`src/rtl/seq_unsigned_divider.sv`:
```
// Multi-cycle unsigned divider. Restoring shift/subtract, one quotient bit per enabled clock.
// Latency: WIDTH+1 cycles from start to done. Divide-by-zero completes in 1 cycle.
// Backpressure: start is ignored while busy=1. en=0 freezes every register, including done.
//
// Ports:
//   clk, rst        clock; synchronous active-high reset that overrides en and start
//   en              clock enable for all state
//   start           request, accepted on an enabled edge while idle
//   dividend        numerator, sampled only on the accepting edge
//   divisor         denominator, sampled only on the accepting edge
//   busy            high while a division is in progress
//   done            one-enabled-cycle pulse marking a new result
//   quotient        last completed result, held between completions
//   remainder       last completed result, held between completions
//   div_by_zero     last completed operation had divisor==0
module seq_unsigned_divider #(
    parameter int WIDTH = 8
) (
    input  logic             clk,
    input  logic             rst,
    input  logic             en,
    input  logic             start,
    input  logic [WIDTH-1:0] dividend,
    input  logic [WIDTH-1:0] divisor,
    output logic             busy,
    output logic             done,
    output logic [WIDTH-1:0] quotient,
    output logic [WIDTH-1:0] remainder,
    output logic             div_by_zero
);

    localparam int CW = $clog2(WIDTH + 1);
    localparam logic [CW-1:0] LAST_CNT = CW'(WIDTH - 1);

    typedef enum logic {
        IDLE = 1'b0,
        RUN  = 1'b1
    } state_t;

    state_t           state_q, state_d;
    logic [WIDTH-1:0] rem_q, rem_d;     // partial remainder
    logic [WIDTH-1:0] dvd_q, dvd_d;     // dividend bits shift out at the MSB, quotient bits shift in at the LSB
    logic [WIDTH-1:0] dsr_q, dsr_d;     // latched divisor
    logic [CW-1:0]    cnt_q, cnt_d;
    logic             done_d;
    logic             dz_d;
    logic [WIDTH-1:0] quotient_d;
    logic [WIDTH-1:0] remainder_d;

    // One restoring step
    logic [WIDTH:0]   shifted;
    logic             fits;
    logic [WIDTH-1:0] step_rem;
    logic [WIDTH-1:0] step_dvd;

    // The partial remainder is always below the divisor, so the shifted value is
    // below 2*divisor and needs WIDTH+1 bits. The compare is made at that width.
    // When it fits, the true difference is below the divisor. That lets the low
    // WIDTH bits of the subtraction stand alone.
    always_comb begin
        shifted  = {rem_q, dvd_q[WIDTH-1]};
        fits     = (shifted >= {1'b0, dsr_q});
        step_rem = fits ? (shifted[WIDTH-1:0] - dsr_q) : shifted[WIDTH-1:0];
        step_dvd = {dvd_q[WIDTH-2:0], fits};
    end

    always_comb begin
        state_d     = state_q;
        rem_d       = rem_q;
        dvd_d       = dvd_q;
        dsr_d       = dsr_q;
        cnt_d       = cnt_q;
        done_d      = 1'b0;
        quotient_d  = quotient;
        remainder_d = remainder;
        dz_d        = div_by_zero;

        case (state_q)
            IDLE: begin
                if (start) begin
                    if (divisor == '0) begin
                        // No iteration. Report the saturated result immediately.
                        quotient_d  = '1;
                        remainder_d = dividend;
                        dz_d        = 1'b1;
                        done_d      = 1'b1;
                    end else begin
                        dvd_d   = dividend;
                        dsr_d   = divisor;
                        rem_d   = '0;
                        cnt_d   = '0;
                        state_d = RUN;
                    end
                end
            end
            RUN: begin
                rem_d = step_rem;
                dvd_d = step_dvd;
                cnt_d = cnt_q + CW'(1);
                if (cnt_q == LAST_CNT) begin
                    quotient_d  = step_dvd;
                    remainder_d = step_rem;
                    dz_d        = 1'b0;
                    done_d      = 1'b1;
                    state_d     = IDLE;
                end
            end
            default: state_d = IDLE;
        endcase
    end

    always_ff @(posedge clk) begin
        if (rst) begin
            state_q     <= IDLE;
            rem_q       <= '0;
            dvd_q       <= '0;
            dsr_q       <= '0;
            cnt_q       <= '0;
            done        <= 1'b0;
            quotient    <= '0;
            remainder   <= '0;
            div_by_zero <= 1'b0;
        end else if (en) begin
            state_q     <= state_d;
            rem_q       <= rem_d;
            dvd_q       <= dvd_d;
            dsr_q       <= dsr_d;
            cnt_q       <= cnt_d;
            done        <= done_d;
            quotient    <= quotient_d;
            remainder   <= remainder_d;
            div_by_zero <= dz_d;
        end
    end

    assign busy = (state_q == RUN);

endmodule

```
`config.mk`:
```
export PLATFORM = asap7
export DESIGN_NAME = seq_unsigned_divider
export DESIGN_NICKNAME = d
export VERILOG_FILES = /design/src/rtl/seq_unsigned_divider.sv
export SDC_FILE = /design/constraint.sdc
export NUM_CORES = 1
export LEC_CHECK = 0
export BUFFER_PORTS_ARGS = -buffer_cell BUFx2_ASAP7_75t_R
export CELL_PAD_IN_SITES_DETAIL_PLACEMENT = 1
export CELL_PAD_IN_SITES_GLOBAL_PLACEMENT = 1
export CORE_MARGIN = 1.5
export CORE_UTILIZATION = 40
export CORNER = TC
export CTS_CLUSTER_DIAMETER = 10
export CTS_CLUSTER_SIZE = 30
export DETAILED_ROUTE_END_ITERATION = 10
export PLACE_DENSITY = 0.73
export SLEW_MARGIN = 40
export SYNTH_ARGS = -nofsm -noshare
export SYNTH_HDL_FRONTEND = slang
export SYNTH_SLANG_ARGS = --single-unit
```
`constraint.sdc`:
```
# times in ps, capacitances in fF
create_clock -name clk -period 320 [get_ports clk]
set_clock_uncertainty 10 [all_clocks]
set_input_delay 64 -clock clk [delete_from_list [all_inputs] [get_ports clk]]
set_output_delay 64 -clock clk [all_outputs]
set_load 1 [all_outputs]
```
==> results of run 1 <==
metal layers:
| layer | up-vias | global-route usage (%) | routed length (um) |
|---|---|---|---|
| M1 | 1286 | - | - |
| M2 | 1793 | 14.60 | 386 |
| M3 | 160 | 13.89 | 477 |
| M4 | 29 | 1.576 | 63 |
| M5 | 0 | 1.666 | 25 |
| M6 | 0 | 0 | 0 |
| M7 | - | 0 | 0 |
final cells by class:
type	instances	share of cell area, %
multi-input combinational	217	48.02
sequential	47	27.24
timing repair buffer	80	13.39
tap	74	4.289
inverter	47	4.202
clock buffer	6	1.594
clock inverter	2	1.275
cells by family after synthesis:
| kind of cell | synth area share [%] |
|---|---|
| compound gates | 32.53 |
| simple gates | 19.46 |
| buf+inv | 8.866 |
| flops | 33.20 |
| xor+xnor | 5.122 |
| fa+ha+maj | 0.8124 |
registers in the layout, indices dropped and copies added, names as in the netlist:
name         cells
dvd_q            8
cnt_q            4
quotient         8
done             1
rem_q            8
busy             1
dsr_q            8
remainder        8
div_by_zero      1
worst paths after layout:
path / cells past startpoint / end / start / slack, ps
setup / recovery: 7 / remainder[0] / dsr_q[0] / 0.3
hold / removal: 2 / dsr_q[4] / divisor[4] / 18
setup reg to reg: 7 / remainder[0] / dsr_q[0] / 0.3
hold reg to reg: 1 / dvd_q[4] / dvd_q[4] / 51
metrics by stage:
| step | cells | utilization (%) |
|---|---|---|
| global route | 473 | 49.88 |
| global placement | 452 | 47.03 |
| detailed placement | 452 | 47.03 |
| floorplan | 329 | - |
| finish | 473 | 49.88 |
| CTS | 465 | 48.98 |
layout by cell type (no fill, tap or decap), types with 11 or more instances in the layout:
cell and count:
AND2x2 15, AND3x1 11, AO21x1 21, BUFx2 43, BUFx3 37, DFFHQNx1 47, INVx1 43, NAND2x1 22
NOR2x1 13, OA211x2 38, OA21x2 18, OR3x1 15
power groups by stage:
stage               logic, uW  clock network [uW]  registers (uW)
floorplan                 115                   0             203
global placement          146                   0             203
detailed placement        147                   0             203
CTS                       155                 121             195
global route              170                 126             196
finish                    162                 120             195
what timing repair did:
action                                  4_1_cts  5_1_grt
resized for setup                             0        4
endpoints found under the setup margin        6       12
pin swaps                                     2       19
cloned                                        1        0
setup buffers                                 4        8
==> out/summary.txt, run 1 <==
Total power after layout -> 476.4 uW
YS warnings -> 1
Yosys reg bits -> 47
Synthesis-to-finish area growth -> 21.90%
Asr flop ratio synth -> 0%
I/O Buffers -> 38
Family with the most delay on the worst path -> simple AND/OR/NAND/NOR gates
Unique masters post-synth -> 36
CTS tree -> built
CP bufs+invs -> 1
Synth top area share -> 33.20%
Skew-Pair Late Insertion Delay -> 61 ps
Critical Path Sink Type -> register
Ports -> 39
Final WS setup -> 0.2670 ps
Iteration-0 DRC Markers -> 110
Top cells by area, synth -> DFFHQNx1 (33%), OA211x2 (11%), NAND2x1 (4.9%)
Total Routed Length -> 952 um
Ys flop type -> DFFHQNx1
Internal power -> 321.0 uW
Fmax -> 3128 MHz
Final hold vios -> 0
Outcome -> finished, final reports clean
Placeable Area -> 100.9 um^2
Synth Cell Area -> 41.28 um^2
Full die area -> 173.1 um^2
Vias in the first global route -> 3170
WL/cell -> 2.013 um
Pleak -> 0.04681 uW
Power per cell area -> 9468 nW/um^2
Post-route ant nets -> 0
Largest net degree at the start of global routing -> 40
DPL Wire Length -> 713.2 um
Global route overflow -> 0
Finish-stage setup viols -> 0
Worst path cell trace -> BUFx3 -> XOR2x2 -> OR4x1 -> OA221x2 -> OAI21x1 -> AND5x1 -> OR3x1
Sequential cell area -> 13.71 um^2
Sw Share -> 32.60%
DRC violations left -> 0
Total negative setup slack -> 0 ps
Reg clk slew, reported paths -> 52 ps
Cts hold-fix bufs -> 0
VDD IR max -> 0.002997 V
Share of total power in sequential cells -> 40.9%
Slowest stage delay, CP -> 67 ps
Initial Utilization -> 40.92%
Layout cell share with drive strength beyond 1 -> 48.12%
Die height -> 13.16 um
H-Tree Depth -> 2
Gr usage total -> 6.584%
Fin crit share -> 99.92%
DR vias -> 3268
Num CTS Buffers -> 5
RSZ-0062 raised after global routing -> yes
Tightest Hold Check Type -> in -> reg
WHS -> 18.21 ps
Slowest cell on the critical path -> DFFHQNx1
Yosys top cell by area -> DFFHQNx1
Seq/Total Area, Yosys -> 33.20%
Root Buffer -> BUFx2
Combinational share of power -> 34.0%
Crit path time final -> 319.7 ps
Worst Path Required -> 359 ps
Psw -> 155.3 uW
CP Class -> reg -> reg
Area of the multi-input gates -> 24.16 um^2
Fin nets -> 419
Post-Synthesis Cells -> 329
Max-slew headroom -> 70.34%
Count leader, synth -> DFFHQNx1
Vias per cell -> 6.909
Post-DP Area -> 47.44 um^2
GPL Wtd Cong -> 0.5463
Row count -> 37
DR pass1 iterations -> 5
Syn avg cell area -> 0.1255 um^2
Critical Path Fanout Max -> 8
CP arrival -> 359 ps
Clk buf depth -> 2
Die width -> 13.16 um
Total of max-cap violations -> 0
Synth top cells by count -> DFFHQNx1 (47), INVx1 (44), OA211x2 (38)
Max-slew violations -> 0
Clock sink count -> 47
Clock network fraction of total power -> 25.1%
Design area -> 50.32 um^2
Dpl ws -> -5.628 ps
First-pass GRT wire length -> 1528 um
Startpoint types -> register
N_diodes -> 0
Fillers -> 724
Post-synth net total -> 350
Slew @ Worst Pin -> 94.92 ps
Note: power is estimated with default switching activity, not from simulation.
==> run 2: changes to the inputs <==
--- a/config.mk
+++ b/config.mk
@@ -15,6 +15,8 @@
 export CTS_CLUSTER_SIZE = 30
 export DETAILED_ROUTE_END_ITERATION = 10
 export PLACE_DENSITY = 0.73
+export RECOVER_POWER = 100
+export SETUP_SLACK_MARGIN = 15.0
 export SLEW_MARGIN = 40
 export SYNTH_ARGS = -nofsm -noshare
 export SYNTH_HDL_FRONTEND = slang
==> out/summary.txt, run 2 (synthesis gave the netlist of run 1 again) <==
Outcome -> finished with violations
Failing checks -> negative setup slack
M2 wire length -> 387 um (+0.26%)
GPL Wtd Cong -> 0.5616 (+2.8%)
Post-route ant nets -> 0 (unchanged)
VDD IR max -> 0.002498 V (-17%)
Die height -> 13.16 um (unchanged)
Total power after layout -> 470.1 uW (-1.3%)
First-pass GRT wire length -> 1514 um (-0.92%)
Psw -> 149.5 uW (-3.8%)
Clock network fraction of total power -> 24.5% (-0.6 points)
DR WL M3 -> 484 um (+1.5%)
CP bufs+invs -> 1 (unchanged)
Slew @ Worst Pin -> 83.04 ps (-11.88 ps)
CP Class -> reg -> reg
Placeable Area -> 100.9 um^2 (unchanged)
Largest net degree at the start of global routing -> 40 (unchanged)
Cts hold-fix bufs -> 0 (unchanged)
Internal power -> 320.6 uW (-0.14%)
Reg clk slew, reported paths -> 47 ps (-4 ps)
Vias in the first global route -> 3110 (-1.9%)
Full die area -> 173.1 um^2 (unchanged)
WL/cell -> 2.021 um (+0.42%)
Total of max-cap violations -> 0 (unchanged)
DPL Wire Length -> 732.2 um (+2.7%)
Sw Share -> 31.79% (-0.81 points)
CP arrival -> 375 ps (+17 ps)
Layout cell share with drive strength beyond 1 -> 47.74% (-0.38 points)
CP dominant cell by count -> OA211x2
Clock sink count -> 47 (unchanged)
Global route overflow -> 0 (unchanged)
Total Routed Length -> 954 um (+0.21%)
Finish-stage setup viols -> 2 (+2)
DRC violations left -> 0 (unchanged)
Num CTS Buffers -> 5 (unchanged)
Combinational share of power -> 34.1% (about the same)
Iteration-0 DRC Markers -> 76 (-31%)
Critical Path Sink Type -> register
RSZ-0062 raised after global routing -> yes
Max-slew headroom -> 74.05% (+3.7 points)
DR pass1 iterations -> 3 (-2)
Vias per cell -> 6.763 (-2.1%)
Final WS setup -> -2.567 ps (-2.833 ps)
I/O Buffers -> 38 (unchanged)
H-Tree Depth -> 2 (unchanged)
Pleak -> 0.04618 uW (-1.3%)
Critical Path Fanout Max -> 8 (unchanged)
Worst Path Required -> 373 ps (+14 ps)
Ports -> 39 (unchanged)
Placed Cells incl. Taps -> 456 (+0.88%)
Most common cell after layout, fill and taps aside -> BUFx2
Row count -> 37 (unchanged)
Final hold vios -> 0 (unchanged)
Root Buffer -> BUFx2
CTS tree -> built
Fin crit share -> 100.8% (+0.89 points)
Slowest cell on the critical path -> DFFHQNx1
Initial Utilization -> 40.92% (unchanged)
Family with the most delay on the worst path -> compound AO/OA/AOI/OAI gates
Crit path time final -> 322.6 ps (+2.833 ps)
Power per cell area -> 9472 nW/um^2 (about the same)
Skew-Pair Late Insertion Delay -> 59 ps (about the same)
DR vias -> 3192 (-2.3%)
Fin nets -> 418 (-0.24%)
Slowest stage delay, CP -> 70 ps (+3 ps)
Tightest Hold Check Type -> in -> reg
Die width -> 13.16 um (unchanged)
Max-slew violations -> 0 (unchanged)
Clk buf depth -> 2 (unchanged)
Gr usage total -> 6.639% (+0.055 points)
WL M4 -> 59 um (-6.3%)
Fmax -> 3100 MHz (-0.88%)
Worst path cell trace -> BUFx3 -> XOR2x2 -> OR4x1 -> OA221x2 -> OA211x2 -> AO21x1 -> OA211x2
Synthesis-to-finish area growth -> 20.24%
Share of total power in sequential cells -> 41.5% (+0.6 points)
N_diodes -> 0 (unchanged)
Finished Layout Cells -> 472 (-0.21%)
Startpoint types -> register
Most frequent cells in the layout -> BUFx2 (50), DFFHQNx1 (46), INVx1 (43), OA211x2 (38), BUFx3 (30)
==> run 2: cell count changes in the layout (fill, tap and decap cells not counted), sizes merged <==
cell,change
CKINVDC,-2
INV,+1
==> run 2: repair_timing <==
action,in CTS,in global routing
cloned,1,0
pin swaps,18,8
setup buffers,5,2
endpoints found under the setup margin,18,18
endpoints found under the hold margin,0,0
gates resized for setup,0,1
==> run 2: final cells by class <==
type	count	area [um^2]
Inverter	47	2.114
Clock buffer	7	0.8748
Clock inverter	1	0.1166
Tap cell	74	2.158
Sequential cell	47	13.72
Multi-Input combinational cell	217	24.09
Fill cell	699	51.25
Timing Repair Buffer	79	6.561
==> run 2: path summary, 6_finish.rpt <==
kind | slack, ps | depth (start not counted) | to | from
hold reg to reg | 51 | 1 | dvd_q[0] | dvd_q[0]
hold / removal | 20 | 2 | dsr_q[3] | divisor[3]
setup / recovery | -3 | 7 | rem_q[3] | dsr_q[0]
setup reg to reg | -3 | 7 | rem_q[3] | dsr_q[0]
==> run 2: power by group through the flow <==
stage	registers, uW	logic, uW	clock network, uW
after global routing	196	168	121
final	195	160	115
after global placement	203	152	0
after CTS	195	160	117
after detailed placement	203	153	0
after floorplan	203	116	0
==> run 2: layer usage <==
metal  up-vias  part of all wire [%]  track usage, %
M1        1284                     -               -
M2        1757                    41           14.70
M3         123                    51           13.89
M4          28                   6.2           1.869
M5           0                   2.3           1.596
M6           0                     0               0
M7           -                     0               0
==> run 2: worst reg2reg max path: stages, from the launching register on <==
cell and delay, ps:
DFFHQNx1 70, BUFx3 26, XOR2x2 25, OR4x1 44
OA221x2 46, OA211x2 44, AO21x1 28, OA211x2 34
==> run 2: through the flow <==
stage / area [um^2] / worst slack [ps] / setup TNS (ps) / hold slack, ps / util, %
after floorplan: 41.35 / 6.388 / 0 / 48.89 / -
after global placement: 47.98 / 2.404 / 0 / 50.89 / 47.56
after detailed placement: 47.98 / -1.179 / -1.179 / 52.22 / 47.56
after CTS: 49.53 / 3.286 / 0 / 18.10 / 49.10
after global routing: 49.63 / -7.036 / -39.72 / 15.13 / 49.20
final: 49.63 / -2.567 / -4.212 / 20.15 / 49.20
==> run 3: changes to the inputs <==
--- a/config.mk
+++ b/config.mk
@@ -5,6 +5,7 @@
 export SDC_FILE = /design/constraint.sdc
 export NUM_CORES = 1
 export LEC_CHECK = 0
+export ABC_AREA = 1
 export BUFFER_PORTS_ARGS = -buffer_cell BUFx2_ASAP7_75t_R
 export CELL_PAD_IN_SITES_DETAIL_PLACEMENT = 1
 export CELL_PAD_IN_SITES_GLOBAL_PLACEMENT = 1
@@ -14,7 +15,7 @@
 export CTS_CLUSTER_DIAMETER = 10
 export CTS_CLUSTER_SIZE = 30
 export DETAILED_ROUTE_END_ITERATION = 10
-export PLACE_DENSITY = 0.73
+export PLACE_DENSITY = 0.7
 export RECOVER_POWER = 100
 export SETUP_SLACK_MARGIN = 15.0
 export SLEW_MARGIN = 40
==> constraint.sdc (replaced) <==
# times in ps, capacitances in fF
create_clock -name clk -period 360 [get_ports clk]
set_clock_uncertainty 10 [all_clocks]
set_input_delay 72 -clock clk [delete_from_list [all_inputs] [get_ports clk]]
set_output_delay 72 -clock clk [all_outputs]
set_load 1 [all_outputs]
==> out/summary.txt, run 3 <==
Startpoint types -> register
Yosys top cell by area -> DFFHQNx1
Top Usage Layer GRT -> M2
Full die area -> 175.4 um^2 (+1.3%)
M2 Track Usage GR -> 14.90% (+0.19 points)
Sequential cell area -> 13.78 um^2 (+0.42%)
Clock sink count -> 47 (unchanged)
Post-Synthesis Cells -> 329 (unchanged)
WL/cell -> 1.930 um (-4.5%)
Reg clk slew, reported paths -> 41 ps (-6 ps)
Ports -> 39 (unchanged)
Count leader, synth -> DFFHQNx1
DRC violations left -> 0 (unchanged)
CP arrival -> 256 ps (-119 ps)
Seq/Total Area, Yosys -> 32.64% (-0.56 points)
Tightest Hold Check Type -> in -> reg
Critical Path Sink Type -> output port
Grt M4 use -> 1.806% (-0.063 points)
Outcome -> finished, final reports clean
Total of max-cap violations -> 0 (unchanged)
Top cells by area, synth -> DFFHQNx1 (33%), AOI21x1 (8.6%), NOR2x1 (7.7%)
Post-DP Area -> 45.90 um^2 (-4.3%)
Slowest stage delay, CP -> 90 ps (+20 ps)
Synth top cells by count -> DFFHQNx1 (47), INVx1 (42), NOR2x1 (37)
Root Buffer -> BUFx2
I/O Buffers -> 38 (unchanged)
RSZ-0062 raised after global routing -> no
Fin crit share -> 94.00%
Most common cell after layout, fill and taps aside -> BUFx2
Max-slew violations -> 0 (unchanged)
Skew-Pair Late Insertion Delay -> 57 ps (-3 ps)
DR vias -> 2813 (-12%)
Initial Utilization -> 41.18% (+0.27 points)
Cts hold-fix bufs -> 0 (unchanged)
Slew @ Worst Pin -> 143.1 ps (+60.09 ps)
Yosys reg bits -> 47 (unchanged)
Final hold vios -> 0 (unchanged)
VDD IR max -> 0.002312 V (-7.4%)
DR pass1 iterations -> 4 (+1)
Area of the multi-input gates -> 24.20 um^2 (+0.48%)
Largest net degree at the start of global routing -> 31 (-23%)
Ys flop type -> DFFHQNx1
Max-slew headroom -> 55.27% (-19 points)
Fin nets -> 391 (-6.5%)
Crit path time final -> 338.4 ps
Sw Share -> 35.12% (+3.3 points)
GPL Wtd Cong -> 0.5295 (-5.7%)
Layout cell share with drive strength beyond 1 -> 32.43% (-15 points)
M3 Use GR -> 11.17% (-2.7 points)
Worst Path Required -> 278 ps (-95 ps)
Global route overflow -> 0 (unchanged)
Design area -> 46.77 um^2 (-5.8%)
Row count -> 37 (unchanged)
Family with the most delay on the worst path -> buffers and inverters
Pleak -> 0.03718 uW (-19%)
Asr flop ratio synth -> 0% (unchanged)
First-pass GRT wire length -> 1382 um (-8.7%)
Placeable Area -> 102.0 um^2 (+1.1%)
Synthesis-to-finish area growth -> 11.39%
Gr usage total -> 5.961% (-0.68 points)
Most frequent cells in the layout -> BUFx2 (45), INVx1 (44), DFFHQNx1 (42), NOR2x1 (37), NAND2x1 (34)
Vias per cell -> 6.336 (-6.3%)
CTS tree -> built
Share of total power in sequential cells -> 45.6% (+4.1 points)
CP bufs+invs -> 2 (+1)
CP Class -> reg -> out
Total Routed Length -> 857 um (-10%)
Fillers -> 682 (-2.4%)
Syn avg cell area -> 0.1276 um^2 (+1.7%)
Psw -> 138.8 uW (-7.2%)
Clk buf depth -> 2 (unchanged)
Finish-stage setup viols -> 0 (-2)
Post-route ant nets -> 0 (unchanged)
Internal power -> 256.3 uW (-20%)
Flop2flop setup slack -> 31 ps (+33 ps)
Synth top area share -> 32.64% (-0.56 points)
Worst path cell trace -> INVx1 -> BUFx2
Power per cell area -> 8447 nW/um^2 (-11%)
Clock network fraction of total power -> 20.3% (-4.2 points)
Iteration-0 DRC Markers -> 29 (-62%)
Unique masters post-synth -> 31 (-14%)
Num CTS Buffers -> 5 (unchanged)
Vias in the first global route -> 2742 (-12%)
Fmax -> 2955 MHz
Die height -> 13.25 um (+0.66%)
Total negative setup slack -> 0 ps (+4.212 ps)
YS warnings -> 1 (unchanged)
N_diodes -> 0 (unchanged)
Post-synth net total -> 350 (unchanged)
H-Tree Depth -> 2 (unchanged)
Die width -> 13.25 um (+0.66%)
Critical Path Fanout Max -> 9 (+1)
Fin util -> 45.87% (-3.3 points)
Combinational share of power -> 34.1% (about the same)
DPL Wire Length -> 676.9 um (-7.6%)
Synth Cell Area -> 41.99 um^2 (+1.7%)
Slowest cell on the critical path -> DFFHQNx1
[run 3: cell types whose count changed after synthesis, sizes merged, moves of 6 or more]
| cell | delta |
|---|---|
| AND3 | -10 |
| AO22 | -6 |
| AOI21 | +31 |
| AOI221 | +8 |
| NAND2 | +15 |
| NOR2 | +27 |
| OA21 | -12 |
| OA211 | -22 |
| OAI21 | +9 |
| OR3 | -14 |
| XNOR2 | -6 |
| XOR2 | +7 |
[run 3: worst paths after layout]
check                           startpoint            to  cells past startpoint
worst max-delay path                  busy          busy                      2
worst min-delay path            divisor[3]      dsr_q[3]                      2
worst max register to register        busy  remainder[7]                      5
worst min register to register    cnt_q[0]      cnt_q[0]                      1
[run 3: metrics by stage]
| stage | total power, uW | hold slack, ps | worst slack (ps) | cells |
|---|---|---|---|---|
| floorplan | 299.1 | 46.36 | 60.18 | 329 |
| CTS | 391.4 | 31.30 | 17.85 | 440 |
| detailed placement | 316.9 | 48.28 | 24.78 | 433 |
| finish | 395.1 | 32.49 | 21.58 | 444 |
| global placement | 316.1 | 48.44 | 29.08 | 433 |
| global route | 408.3 | 29.42 | 10.28 | 444 |
[run 3: routing by layer]
| layer | vias to the layer above | wire length [um] | share of wire [%] |
|---|---|---|---|
| M7 | - | 0 | 0 |
| M6 | 0 | 0 | 0 |
| M5 | 0 | 18 | 2.1 |
| M4 | 21 | 42 | 4.9 |
| M3 | 81 | 396 | 46 |
| M2 | 1562 | 401 | 47 |
| M1 | 1149 | - | - |
[run 3: power groups by stage]
stage / sequential, uW / combinational [uW] / clock (uW)
2_1_floorplan: 183 / 116 / 0
4_1_cts: 180 / 130 / 81.1
5_1_grt: 181 / 142 / 84.9
3_5_place_dp: 187 / 130 / 0
6_report: 180 / 135 / 80.3
3_3_place_gp: 187 / 129 / 0
[run 3: layout make-up]
cell class,count,area share (%)
sequential,47,29.46
multi-input combinational,217,51.75
clock buffer,7,1.465
inverter,51,4.988
tap,74,4.613
timing repair buffer,48,7.731
[run 3: cells by family after synthesis]
group           count (synthesis)  share of synthesized area (%)
xor+xnor                       14                          5.451
simple gates                   96                          21.63
fa+ha+maj                       1                         0.4861
buf+inv                        65                          9.444
compound gates                106                          30.35
flops                          47                          32.64
[run 3: repair_timing]
item,in CTS,in global routing
setup buffers,0,4
gates resized for setup,0,5
setup endpoints to repair,0,10
